$ cat src/rtl/atmega_uart_bus_master.sv
// atmega_uart_bus_master: firmware-free bus initiator for an ATmega-style UART register map.
// It enables RX/TX once, then polls UCSRA. Received bytes are drained from UDR into a
// valid/ready output stream. Bytes from a valid/ready input stream are written to UDR
// whenever the transmitter reports UDRE.
module atmega_uart_bus_master #(
    parameter int unsigned                  BUS_ADDR_DATA_LEN = 8,
    parameter logic [BUS_ADDR_DATA_LEN-1:0] UDR_ADDR          = 'hc1,
    parameter logic [BUS_ADDR_DATA_LEN-1:0] UCSRA_ADDR        = 'hc8,
    parameter logic [BUS_ADDR_DATA_LEN-1:0] UCSRB_ADDR        = 'hc9,
    parameter int unsigned                  SETTLE_CYCLES     = 3
) (
    input  logic                         clk_i,
    input  logic                         rst_i,
    input  logic                         enable_i,
    // I/O bus
    output logic [BUS_ADDR_DATA_LEN-1:0] addr_o,
    output logic                         wr_o,
    output logic                         rd_o,
    output logic [7:0]                   bus_o,
    input  logic [7:0]                   bus_i,
    // Transmit stream
    input  logic [7:0]                   tx_data_i,
    input  logic                         tx_valid_i,
    output logic                         tx_ready_o,
    // Receive stream
    output logic [7:0]                   rx_data_o,
    output logic                         rx_valid_o,
    input  logic                         rx_ready_i
);

    // UCSRA status bits and the UCSRB enable value (RXEN | TXEN)
    localparam int unsigned RxcBit    = 7;
    localparam int unsigned UdreBit   = 5;
    localparam logic [7:0]  UcsrbInit = 8'h18;

    localparam int unsigned         CntW      = $clog2(SETTLE_CYCLES + 1);
    localparam logic [CntW-1:0]     SettleMax = CntW'(SETTLE_CYCLES);

    typedef enum logic [2:0] {
        StInit,
        StSettle,
        StPoll,
        StRdUdr,
        StWrUdr
    } state_e;

    state_e                         state_q, state_d;
    logic [CntW-1:0]                cnt_q, cnt_d;
    logic                           prio_tx_q, prio_tx_d;   // 0: RX wins a tie, 1: TX wins
    logic [BUS_ADDR_DATA_LEN-1:0]   addr_q, addr_d;
    logic                           wr_q, wr_d;
    logic                           rd_q, rd_d;
    logic [7:0]                     bus_q, bus_d;
    logic [7:0]                     rx_data_q, rx_data_d;
    logic                           rx_valid_q, rx_valid_d;
    logic [7:0]                     tx_data_q, tx_data_d;
    logic                           tx_ready_q, tx_ready_d;

    logic                           rx_ok;
    logic                           tx_ok;

    // Status decode, only meaningful while the UCSRA read is on the bus
    always_comb begin
        rx_ok = bus_i[RxcBit] & ~rx_valid_q;
        tx_ok = bus_i[UdreBit] & ~tx_ready_q;
    end

    // Next-state logic: stream handshakes first, then the bus sequencer
    always_comb begin
        state_d    = state_q;
        cnt_d      = cnt_q;
        prio_tx_d  = prio_tx_q;
        addr_d     = addr_q;
        wr_d       = 1'b0;
        rd_d       = 1'b0;
        bus_d      = bus_q;
        rx_data_d  = rx_data_q;
        rx_valid_d = rx_valid_q;
        tx_data_d  = tx_data_q;
        tx_ready_d = tx_ready_q;

        // Consumer takes the received byte
        if (rx_valid_q && rx_ready_i) begin
            rx_valid_d = 1'b0;
        end

        // Producer hands over a byte to the empty holding register
        if (tx_valid_i && tx_ready_q) begin
            tx_data_d  = tx_data_i;
            tx_ready_d = 1'b0;
        end

        // Strobes are registered, so each access is issued one state ahead of the
        // state that represents its bus cycle.
        unique case (state_q)
            StInit: begin
                wr_d    = 1'b1;
                addr_d  = UCSRB_ADDR;
                bus_d   = UcsrbInit;
                // The UCSRB write is on the bus during the first SETTLE cycle,
                // so the count starts at zero here.
                cnt_d   = '0;
                state_d = StSettle;
            end

            StSettle: begin
                if (cnt_q != SettleMax) begin
                    cnt_d = cnt_q + CntW'(1);
                end else if (enable_i) begin
                    rd_d    = 1'b1;
                    addr_d  = UCSRA_ADDR;
                    state_d = StPoll;
                end
            end

            StPoll: begin
                // Access cycle already counts as settle cycle zero
                cnt_d   = CntW'(1);
                state_d = StSettle;
                if (rx_ok && (!tx_ok || !prio_tx_q)) begin
                    rd_d    = 1'b1;
                    addr_d  = UDR_ADDR;
                    state_d = StRdUdr;
                end else if (tx_ok) begin
                    wr_d    = 1'b1;
                    addr_d  = UDR_ADDR;
                    bus_d   = tx_data_q;
                    state_d = StWrUdr;
                end
                // Alternate only when both sides competed
                if (rx_ok && tx_ok) begin
                    prio_tx_d = ~prio_tx_q;
                end
            end

            StRdUdr: begin
                // rx_valid_q is known clear here: RD_UDR is only entered with rx empty
                rx_data_d  = bus_i;
                rx_valid_d = 1'b1;
                cnt_d      = CntW'(1);
                state_d    = StSettle;
            end

            StWrUdr: begin
                // Holding register is full during this state, so no accept can collide
                tx_ready_d = 1'b1;
                cnt_d      = CntW'(1);
                state_d    = StSettle;
            end

            default: begin
                state_d = StInit;
            end
        endcase
    end

    // State and output registers, cleared asynchronously
    always_ff @(posedge clk_i or posedge rst_i) begin
        if (rst_i) begin
            state_q    <= StInit;
            cnt_q      <= '0;
            prio_tx_q  <= 1'b0;
            addr_q     <= '0;
            wr_q       <= 1'b0;
            rd_q       <= 1'b0;
            bus_q      <= 8'h00;
            rx_data_q  <= 8'h00;
            rx_valid_q <= 1'b0;
            tx_data_q  <= 8'h00;
            tx_ready_q <= 1'b1;
        end else begin
            state_q    <= state_d;
            cnt_q      <= cnt_d;
            prio_tx_q  <= prio_tx_d;
            addr_q     <= addr_d;
            wr_q       <= wr_d;
            rd_q       <= rd_d;
            bus_q      <= bus_d;
            rx_data_q  <= rx_data_d;
            rx_valid_q <= rx_valid_d;
            tx_data_q  <= tx_data_d;
            tx_ready_q <= tx_ready_d;
        end
    end

    // Outputs come straight from registers
    always_comb begin
        addr_o     = addr_q;
        wr_o       = wr_q;
        rd_o       = rd_q;
        bus_o      = bus_q;
        rx_data_o  = rx_data_q;
        rx_valid_o = rx_valid_q;
        tx_ready_o = tx_ready_q;
    end

endmodule

$ cat config.mk
export PLATFORM = asap7
export DESIGN_NAME = atmega_uart_bus_master
export DESIGN_NICKNAME = d
export VERILOG_FILES = /design/src/rtl/atmega_uart_bus_master.sv
export SDC_FILE = /design/constraint.sdc
export NUM_CORES = 1
export LEC_CHECK = 0
export BUFFER_PORTS_ARGS = -buffer_cell BUFx3_ASAP7_75t_R
export CORE_UTILIZATION = 51
export CORNER = WC
export CTS_BUF_LIST = BUFx8_ASAP7_75t_R
export DETAILED_ROUTE_END_ITERATION = 10
export PLACE_DENSITY = 0.84
export REMOVE_ABC_BUFFERS = 1
export SYNTH_ARGS = -nofsm -noshare
export SYNTH_HDL_FRONTEND = slang
export SYNTH_SLANG_ARGS = --single-unit
$ cat constraint.sdc
# times in ps, capacitances in fF
create_clock -name clk_i -period 310 [get_ports clk_i]
set_input_delay 93 -clock clk_i [delete_from_list [all_inputs] [get_ports clk_i]]
set_output_delay 93 -clock clk_i [all_outputs]
set_load 2 [all_outputs]
---- Yosys cells after proc, flatten, opt, wreduce, memory -nomap -nowiden ----
Cells that the tools add are included.
storage, ports and cells
  flip-flop bits (word level) ............. 42
  input bits .............................. 21
  logic and storage cells ................. 74
operators by class
  add/sub/neg operators ................... 1
  eq/ne operators ......................... 11
  mux-type cells .......................... 26
  bitwise gates (word level) .............. 5
  reductions and logical operators ........ 20
operators by type and width
  cell                   number
  $mux W8                6
  $pmux W8 S3            1
  $pmux W8 S2            1
  $mux W3                4
  $ne A2 B2 Y1 const B   6
  $mux W1                9
  $pmux W3 S3            1
  $eq A3 B2 Y1 const B   2
  $pmux W2 S3            1
  $reduce_and A2 Y1      3
  $reduce_bool A2 Y1     3
  $reduce_bool A3 Y1     2
  $reduce_or A3 Y1       2
  $logic_and A1 B1 Y1    4
  $pmux W1 S2            2
  $reduce_and A4 Y1      1
  $eq A3 B1 Y1 const B   1
  $eq A3 B3 Y1 const B   1
  $logic_not A3 Y1       1
  $ne A3 B3 Y1 const B   1
  $not A1 Y1             3
  $reduce_and A3 Y1      1
  $add A2 B1 Y2 const B  1
  $and A1 B1 Y1          2
  3 further kinds        4

---- Depth between registers and ports, before layout ----
Gate-level depths: netlist of run 1.
  depth after elaboration ................. 7
  mapped depth ............................ 5

---- Least setup slack after synthesis of run 1 ----
Ideal clock, no wire load.
  path type ............................... register to register
  start point ............................. reg rx_valid_q (netlist: rx_valid_o)
  end point ............................... reg bus_q[5] (netlist: bus_o[5])
  setup time .............................. 33.0 ps
  arrival ................................. 288.1 ps
  required time ........................... 277.0 ps
  path slack .............................. -11.1 ps
  stages on the path, launching flop included .. 5
  path buffers ............................ 1
  path through ............................ DFFASRHQNx1 > NAND3x1 > AND3x4 > AO32x1 > BUFx3
between the ends
  word-level cells in the longest chain between the ends .. 5
ends and longest elaborated chain
  item                                line  source
  start, declared                     55    logic rx_valid_q, rx_valid_d;
  start signal, assigned              180   rx_valid_q <= rx_valid_d;
  $not A1 Y1                          64    rx_ok = bus_i[RxcBit] & ~rx_valid_q;
  $and A1 B1 Y1                       64
  $logic_and A1 B1 Y1                 120   if (rx_ok && (!tx_ok || !prio_tx_q)) begin
  $ne A2 B2 Y1 (no source line)       -
  $reduce_and A3 Y1 (no source line)  -
  end signal, assigned                178   bus_q <= bus_d;
  end, declared                       53    logic [7:0] bus_q, bus_d;
Every way passes these cells.
A chain may end at the register's enable or synchronous reset.

---- Worst setup path in the final report of run 1 ----
  start point ............................. reg rx_valid_q (netlist: rx_valid_o)
  end point ............................... out rx_valid_o
RTL lines
  item           line  source
  end, declared  27    output logic rx_valid_o,
No word-level cell between the ends.

==> results of run 1 <==
[synthesized netlist by cell type (all sizes together)]
library cell	count
AO32	6
OA211	2
AO22	2
AND2	6
AOI221	1
XNOR2	1
AO211	1
OR3	10
NOR2	2
OR4	9
OAI21	2
NAND2	3
AOI22	1
AOI21	3
AO31	2
TIELO	1
TIEHI	1
DFFASRHQN	37
BUF	21
NAND3	2
INV	38
AND4	5
AOI211	1
AO21	6
AND3	8
OA21	18
[what timing repair did]
action | 4_1_cts | 5_1_grt
resized for setup | 17 | 4
cloned | 0 | 0
setup buffers | 8 | 4
setup endpoints to repair | 17 | 23
pin swaps | 5 | 2
[worst max-delay path, delay by kind of cell (launching register included)]
kind                   cells  cell delay, ps
DFF                        1              94
buffers and inverters      3              78
[power groups by stage]
stage          Clock [mW]  Combinational (mW)  Sequential, mW
5_1_grt             0.101               0.256           0.172
2_1_floorplan           0               0.136           0.186
3_5_place_dp            0               0.222           0.174
6_report           0.0967               0.245           0.171
3_3_place_gp            0               0.220           0.173
4_1_cts            0.0978               0.240           0.170
[registers in the layout, indices dropped and copies added, names as in the netlist]
name	flops
tx_data_q	8
rx_valid_o	1
state_q	3
rx_data_o	8
rd_o	1
tx_ready_o	1
wr_o	1
prio_tx_q	1
bus_o	8
addr_o	3
cnt_q	2
[cell type report]
type | instances | area, um^2
flip-flops and latches | 37 | 14.0
clock inverters | 1 | 0.0583
fillers | 248 | 14.0
inverters | 38 | 1.79
repair buffers | 73 | 6.50
clock buffers | 7 | 1.22
multi-input cells | 91 | 10.2
well taps | 52 | 1.52
tie cells | 41 | 1.79
[how the worst max path moves through the flow]
stage / depth (start not counted) / slack (ps) / from / to
2_1_floorplan: 3 / -81 / state_q[0] / prio_tx_q
3_3_place_gp: 5 / -7 / bus_i[5] / bus_o[4]
3_5_place_dp: 5 / -11 / bus_i[5] / bus_o[3]
4_1_cts: 3 / -23 / rx_valid_o / rx_valid_o
5_1_grt: 3 / -28 / rx_valid_o / rx_valid_o
6_report: 3 / -22 / rx_valid_o / rx_valid_o
[cell families after synthesis]
group           after synthesis  share of synthesized area [%]
xor+xnor                      1                          0.584
simple gates                 45                           16.0
buf+inv                      59                           12.4
other cells                   2                          0.319
flops                        37                           51.1
compound gates               45                           19.5
[placed cells by master, fill, tap and decap left out, drive strengths merged, types with 6 or more instances in the layout]
cell and instances:
AND2 6, AND3 8, AO21 6, AO32 6, BUF 80, DFFASRHQN 37, INV 39, OA21 18
OR3 10, OR4 9, TIEHI 37
[layer usage]
metal	vias up	global-route usage (%)
M1	775	-
M2	1071	17.1
M3	150	15.3
M4	34	2.91
M5	0	3.38
M6	0	0
M7	-	0
==> results.ini, run 1 <==
[outcome]
status = finished with violations
violations = setup timing

[critical_path]
reg2reg_depth = 5
reg2reg_from = tx_ready_o
crit_chain = BUFx3 -> INVx3 -> BUFx6f
crit_path_end_kind = output pin
worstPathRequired_ps = 217
path_max_fanout = 2
cpPeakStageDelay_ps = 94
crit_slowest_cell = DFFASRHQNx1
r2r_setup_slack_ps = -15
reg2reg_to = addr_o[6]
worstPathArrival_ps = 239
critPathLaunchType = register
path_class = reg2out

[timing]
finalHoldViolCount = 0
period_minus_slack_ps = 332
whs_ps = 41.9
worst_slack_ps = -22.2
relSlewSlack_pct = 70.7
finalSetupViolCount = 16
clock.fmax_mhz = 3010
skew_ps = 2.76
worstMarginPinSlew_ps = 93.8
fin_setup_tns_ps = -174
slew_viol_final = 0
rsz0062_at_grt = true
finalCritPeriodShare_pct = 107

[power_and_ir_drop]
cell_internal_pwr_mw = 0.339
power.switching_mw = 0.173
seqPwrFrac_pct = 33.3
clkPwrFrac_pct = 18.9
fin_total_pwr_mw = 0.513
vdd_ir_drop_max_uv = 3480
p_per_area_nw_per_um2 = 13800
swShare_pct = 33.8
p_leak_nw = 409
combPwrFrac_pct = 47.8

[clock_network]
cts_buffers = 5
cts_tree = done
cts_root_buffer = BUFx8
clock_latency_ps = 66
cts.sinks = 37
htree_levels = 2
clk_pin_slew_ps = 22
cts_hold_buf = 0
cts_buffer_depth = 2

[placement]
place_area_um2 = 34.2
place_ws_ps = -10.6
hpwl_um = 382
dp_cells = 320
routabilityCongestion = 0.497
portBuffers = 44

[die]
die_h_um = 9.34
dieWidth_um = 9.34
num_io_pins = 49
core_area_um2 = 51.2
start_util_pct = 53.6
die-area_um2 = 87.2
num_rows = 26

[yosys]
synth_area_um2 = 27.5
yosys_warnings = 1
synth_cell_type_count = 30
ys_seq_elements = 37
syn_area_per_cell_um2 = 0.145
yosysTopAreaCell = DFFASRHQNx1
synth-seq-area-share_pct = 51.1
synthCells = 189
synth_area_leaders = DFFASRHQNx1 (51%), OA21x2 (6.7%), INVx1 (5.9%)
synth_top_area_share_pct = 51.1

[grt]
grt_pass1_wl_um = 868
track_usage_pct = 7.86
grt_max_degree = 17
grt_pass1_vias = 1830
overflow = 0

[final_layout]
drive_gt1_share_pct = 43.1
antenna_cells = 0
fin_cells = 340
post-route-util_pct = 72.6
final_area_um2 = 37.1
areaGrowthSynthToFinish_pct = 35.3
fin_nets = 308

[min_path]
min_path_type = in2async

[drt]
vias = 2030
ant_nets = 0
wl_m4_um = 63
routed.top_layer = M5
avgViaCountPerCell = 5.97
remaining_drc_errors = 0
wl_um = 528
wire_per_inst_um = 1.55
route.m3.wl_um = 264
firstDrtPassIters = 3
dr.first_iter.drc_count = 19
wl_m2_um = 173

[run]
maxCapViolations = 0

(Power assumes the default switching activity.)
==> inputs of run 2 (changes only) <==
- CORE_UTILIZATION: 51 -> 40
- PLACE_DENSITY: 0.84 -> 0.7
==> run 2 against run 1 <==
Net effect: total power shrank 0.89%; utilization decreased by 17 points; sequential power barely moved; highest routed layer unchanged; combinational power grew 2%; register-to-register slack got worse by 4 ps; hold slack got worse by 1.8 ps; largest power group unchanged; largest cell class unchanged; critical endpoint is now tx_ready_o; cell count increased by 1.8%; setup slack better by 0.85 ps; the run still ends with setup timing unresolved.
==> results.ini, run 2 (same netlist as run 1, synthesis figures left out) <==
[final_layout]
final_common_cell = BUFx3
regArea_um2 = 14.0  ; unchanged
fin_cells = 346  ; +1.8%
fin_nets = 307  ; -0.32%
drive_gt1_share_pct = 42.0  ; -1.1 points
mostFrequentLayoutCells = BUFx3 (48), DFFASRHQNx1 (37), TIEHIx1 (37), INVx1 (32), OA21x2 (18)
antenna_cells = 0  ; unchanged
n_fill_cell = 365  ; +47%
post-route-util_pct = 56.0  ; -17 points
multiInputGateArea_um2 = 10.2  ; -0.43%
areaGrowthSynthToFinish_pct = 35.6
final_area_um2 = 37.2  ; +0.24%

[clock_network]
cts_root_buffer = BUFx8
cts_tree = done
htree_levels = 2  ; unchanged
clock_latency_ps = 66  ; about the same
cts_buffers = 5  ; unchanged
cts_hold_buf = 0  ; unchanged
cts_buffer_depth = 2  ; unchanged
clk_pin_slew_ps = 21  ; about the same
cts.sinks = 37  ; unchanged

[timing]
rsz0062_at_grt = true
finalSetupViolCount = 9  ; -7
worstMarginPinSlew_ps = 115  ; +20.9 ps
slew_viol_final = 0  ; unchanged
fin_setup_tns_ps = -136  ; +38.4 ps
period_minus_slack_ps = 331  ; -0.852 ps
whs_ps = 40.1  ; -1.80 ps
worst_slack_ps = -21.3  ; +0.853 ps
skew_ps = 2.78  ; +0.0223 ps
relSlewSlack_pct = 64.1  ; -6.5 points
finalCritPeriodShare_pct = 107  ; -0.27 points
finalHoldViolCount = 0  ; unchanged
clock.fmax_mhz = 3020  ; +0.26%

[drt]
ant_nets = 0  ; unchanged
wl_um = 537  ; +1.7%
remaining_drc_errors = 0  ; unchanged
avgViaCountPerCell = 5.81  ; -2.7%
vias = 2011  ; -0.94%
wire_per_inst_um = 1.55  ; about the same
firstDrtPassIters = 3  ; unchanged
dr.first_iter.drc_count = 42  ; +23

[grt]
track_usage_pct = 6.26  ; -1.6 points
overflow = 0  ; unchanged
grt_pass1_wl_um = 856  ; -1.4%
grt_max_degree = 19  ; +2
grt_pass1_vias = 1882  ; +2.8%

[die]
start_util_pct = 41.3  ; -12 points
num_io_pins = 49  ; unchanged
num_rows = 30  ; +15%
dieWidth_um = 10.3  ; +10%
die-area_um2 = 106  ; +21%
die_h_um = 10.3  ; +10%
core_area_um2 = 66.5  ; +30%

[power_and_ir_drop]
fin_total_pwr_mw = 0.508  ; -0.89%
p_per_area_nw_per_um2 = 13600  ; -1.1%
vdd_ir_drop_max_uv = 3520  ; +1.3%
p_leak_nw = 408  ; -0.20%

[placement]
dp_cells = 328  ; +2.5%
place_area_um2 = 34.6  ; +1.1%
hpwl_um = 401  ; +5.2%
place_ws_ps = -17.3  ; -6.63 ps
portBuffers = 44  ; unchanged
routabilityCongestion = 0.526  ; +5.9%

[critical_path]
crit_end = tx_ready_o
worstPathRequired_ps = 217  ; about the same
reg2reg_from = tx_ready_o
path_class = reg2out
path_max_fanout = 3  ; +1
reg2reg_depth = 5  ; unchanged
worstPathArrival_ps = 238  ; about the same
crit_path_end_kind = output pin
startpoint = tx_ready_o
r2r_setup_slack_ps = -19  ; -4 ps
reg2reg_to = bus_o[5]
critPathLaunchType = register

[outcome]
status = finished with violations
violations = setup timing

[run]
maxCapViolations = 0  ; unchanged

[min_path]
min_path_type = in2async

run 2: repair_timing:
item / in CTS / in global routing
setup buffers: 8 / 3
gates resized for setup: 15 / 5
pin swaps: 2 / 0
endpoints found under the setup margin: 15 / 24
run 2: worst min path at each step:
stage                         to  slack, ps  depth (start not counted)
floorplan              addr_o[0]         86                          1
global placement       addr_o[0]         91                          1
detailed placement     addr_o[0]         92                          1
CTS                   state_q[0]         40                          2
global route        rx_data_o[1]         41                          2
finish                state_q[0]         40                          2
run 2: report_power, final:
group | switching, mW | leakage, nW | total, mW | internal, mW
combinational | 0.122 | 301 | 0.251 | 0.130
clock | 0.0351 | 20.2 | 0.0869 | 0.0518
sequential | 0.0154 | 86.2 | 0.170 | 0.154
total | 0.172 | 408 | 0.508 | 0.335
run 2: area by class of cell:
| cell class | count | share of cell area (%) |
|---|---|---|
| timing repair buffer | 72 | 17.7 |
| clock inverter | 1 | 0.118 |
| clock buffer | 6 | 2.82 |
| tie | 41 | 4.82 |
| inverter | 38 | 4.86 |
| tap | 60 | 4.70 |
| multi-input combinational | 91 | 27.3 |
| sequential | 37 | 37.7 |
run 2: worst max-delay path, stage by stage (launching register included):
cell and delay (ps):
DFFASRHQNx1 100, BUFx6f 38, INVx4 11, BUFx6f 22
run 2: layer usage:
metal	wire length (um)	global-route usage, %
M2	209	13.6
M3	251	12.0
M4	44	2.02
M5	32	3.19
M6	0	0
M7	0	0
==> inputs of run 3 (changes only) <==
- PLACE_DENSITY: 0.7 -> 0.67
- SLEW_MARGIN: default -> 25
- clock period: 310 -> 350 ps (I/O delays scaled with it)
==> run 3 against run 2 <==
Net effect: routed wire length fell by 7.4%; highest routed layer unchanged; die area unchanged; via count fell by 4.3%; hold slack improved by 19 ps; critical path depth unchanged; clock power decreased by 10%; design area decreased by 4.2%; the flow now finishes without violations; total power is 17% lower; clock skew rose by 0.69 ps; sequential cell count stayed put; sequential share of layout area is 1.6 points higher; sequential power decreased by 9%.
==> results.ini, run 3 (same netlist as run 1, synthesis figures left out) <==
[outcome]
status = completed

[timing]
worstMarginPinSlew_ps = 124  ; +9.34 ps
slew_viol_final = 0  ; unchanged
finalSetupViolCount = 0  ; -9
skew_ps = 3.47  ; +0.689 ps
relSlewSlack_pct = 61.2  ; -2.9 points
finalCritPeriodShare_pct = 98.2
worst_slack_ps = 6.27  ; +27.6 ps
clock.fmax_mhz = 2910
rsz0062_at_grt = true
period_minus_slack_ps = 344
finalHoldViolCount = 0  ; unchanged

[clock_network]
cts_buffers = 5  ; unchanged
cts.sinks = 37  ; unchanged
cts_hold_buf = 0  ; unchanged
htree_levels = 2  ; unchanged
clock_latency_ps = 68  ; about the same
clk_pin_slew_ps = 24  ; +3 ps
cts_root_buffer = BUFx8
cts_tree = done
cts_buffer_depth = 2  ; unchanged

[critical_path]
crit_chain = BUFx6f -> INVx4 -> BUFx6f
crit_top_cell = BUFx6f
r2r_setup_slack_ps = 13  ; +32 ps
crit_path_end_kind = output pin
worstPathArrival_ps = 239  ; about the same
crit_slowest_cell = DFFASRHQNx1
cpPeakStageDelay_ps = 99  ; about the same
path_class = reg2out
critPathLaunchType = register
path_max_fanout = 3  ; unchanged
worstPathRequired_ps = 245  ; +28 ps

[power_and_ir_drop]
p_leak_nw = 369  ; -9.6%
p_per_area_nw_per_um2 = 11900  ; -13%
vdd_ir_drop_max_uv = 2770  ; -21%
fin_total_pwr_mw = 0.424  ; -17%

[drt]
avgViaCountPerCell = 5.78  ; -0.54%
firstDrtPassIters = 4  ; +1
wl_um = 497  ; -7.4%
vias = 1925  ; -4.3%
ant_nets = 0  ; unchanged
wire_per_inst_um = 1.49  ; -3.8%
remaining_drc_errors = 0  ; unchanged
dr.first_iter.drc_count = 20  ; -52%

[grt]
use_m2_pct = 13.0  ; -0.65 points
gr-usage-m3_pct = 11.2  ; -0.84 points
grt_pass1_wl_um = 827  ; -3.4%
grt_max_degree = 20  ; +1
track_usage_pct = 6.05  ; -0.21 points
grt_pass1_vias = 1860  ; -1.2%
m4_usage_pct = 2.62  ; +0.60 points
grt_most_used_layer = M2
overflow = 0  ; unchanged

[placement]
hpwl_um = 393  ; -2.2%
place_ws_ps = 7.94  ; +25.2 ps
dp_cells = 322  ; -1.8%
routabilityCongestion = 0.507  ; -3.5%
portBuffers = 44  ; unchanged

[final_layout]
antenna_cells = 0  ; unchanged
drive_gt1_share_pct = 37.7  ; -4.2 points
areaGrowthSynthToFinish_pct = 29.9
n_fill_cell = 363  ; -0.55%
fin_cells = 333  ; -3.8%
mostFrequentLayoutCells = BUFx3 (47), DFFASRHQNx1 (37), TIEHIx1 (37), INVx1 (35), OA21x2 (18)
final_common_cell = BUFx3
post-route-util_pct = 53.6  ; -2.3 points
fin_nets = 293  ; -4.6%

[run]
maxCapViolations = 0  ; unchanged

[die]
dieWidth_um = 10.3  ; unchanged
core_area_um2 = 66.5  ; unchanged
die-area_um2 = 106  ; unchanged
die_h_um = 10.3  ; unchanged
num_rows = 30  ; unchanged
start_util_pct = 41.3  ; unchanged
num_io_pins = 49  ; unchanged

[min_path]
min_path_type = in2async

==> run 3: area by class of cell <==
| class | count | area, um^2 | share of cell area (%) |
|---|---|---|---|
| inverter | 38 | 1.74 | 4.87 |
| sequential | 37 | 14.0 | 39.3 |
| tap | 60 | 1.75 | 4.91 |
| tie | 41 | 1.79 | 5.03 |
| multi-input combinational | 91 | 10.0 | 28.1 |
| clock buffer | 5 | 0.875 | 2.45 |
| timing repair buffer | 58 | 5.21 | 14.6 |
| clock inverter | 3 | 0.262 | 0.736 |
==> run 3: power breakdown <==
| part | internal, mW | switching (mW) | total [mW] |
|---|---|---|---|
| clock network | 0.0415 | 0.0363 | 0.0778 |
| logic | 0.0965 | 0.0947 | 0.191 |
| registers | 0.136 | 0.0180 | 0.155 |
==> run 3: worst max-delay path, delay by kind of cell, from the launching register on <==
family                 cells  cell delay, ps
DFF                        1              99
buffers and inverters      3              71
==> run 3: through the flow <==
stage               area, um^2  TNS [ps]  hold WS [ps]
global placement          34.0         0          91.0
CTS                       35.5         0          60.8
floorplan                 27.4      -521          86.5
detailed placement        34.0         0          91.9
global route              35.7     -2.06          62.3
finish                    35.7         0          59.0
==> run 3: what timing repair did <==
item | CTS | global route
resized for setup | 3 | 6
pin swaps | 0 | 0
endpoints found under the setup margin | 2 | 10
setup buffers | 3 | 0
==> run 3: per-layer routing <==
layer,routed length [um],up-vias
M3,226,112
M1,-,746
M4,46,31
M6,0,0
M7,0,-
M2,193,1036
M5,30,0
==> run 3: final timing paths <==
kind | start | endpoint | depth (start not counted)
max | tx_ready_o | tx_ready_o | 3
min | rst_i | rd_o | 2
max reg2reg | state_q[1] | cnt_q[1] | 4
min reg2reg | addr_o[0] | addr_o[0] | 1
max in group asynchronous | rst_i | cnt_q[1] | 3
min in group clk_i | rx_ready_i | rx_valid_o | 3
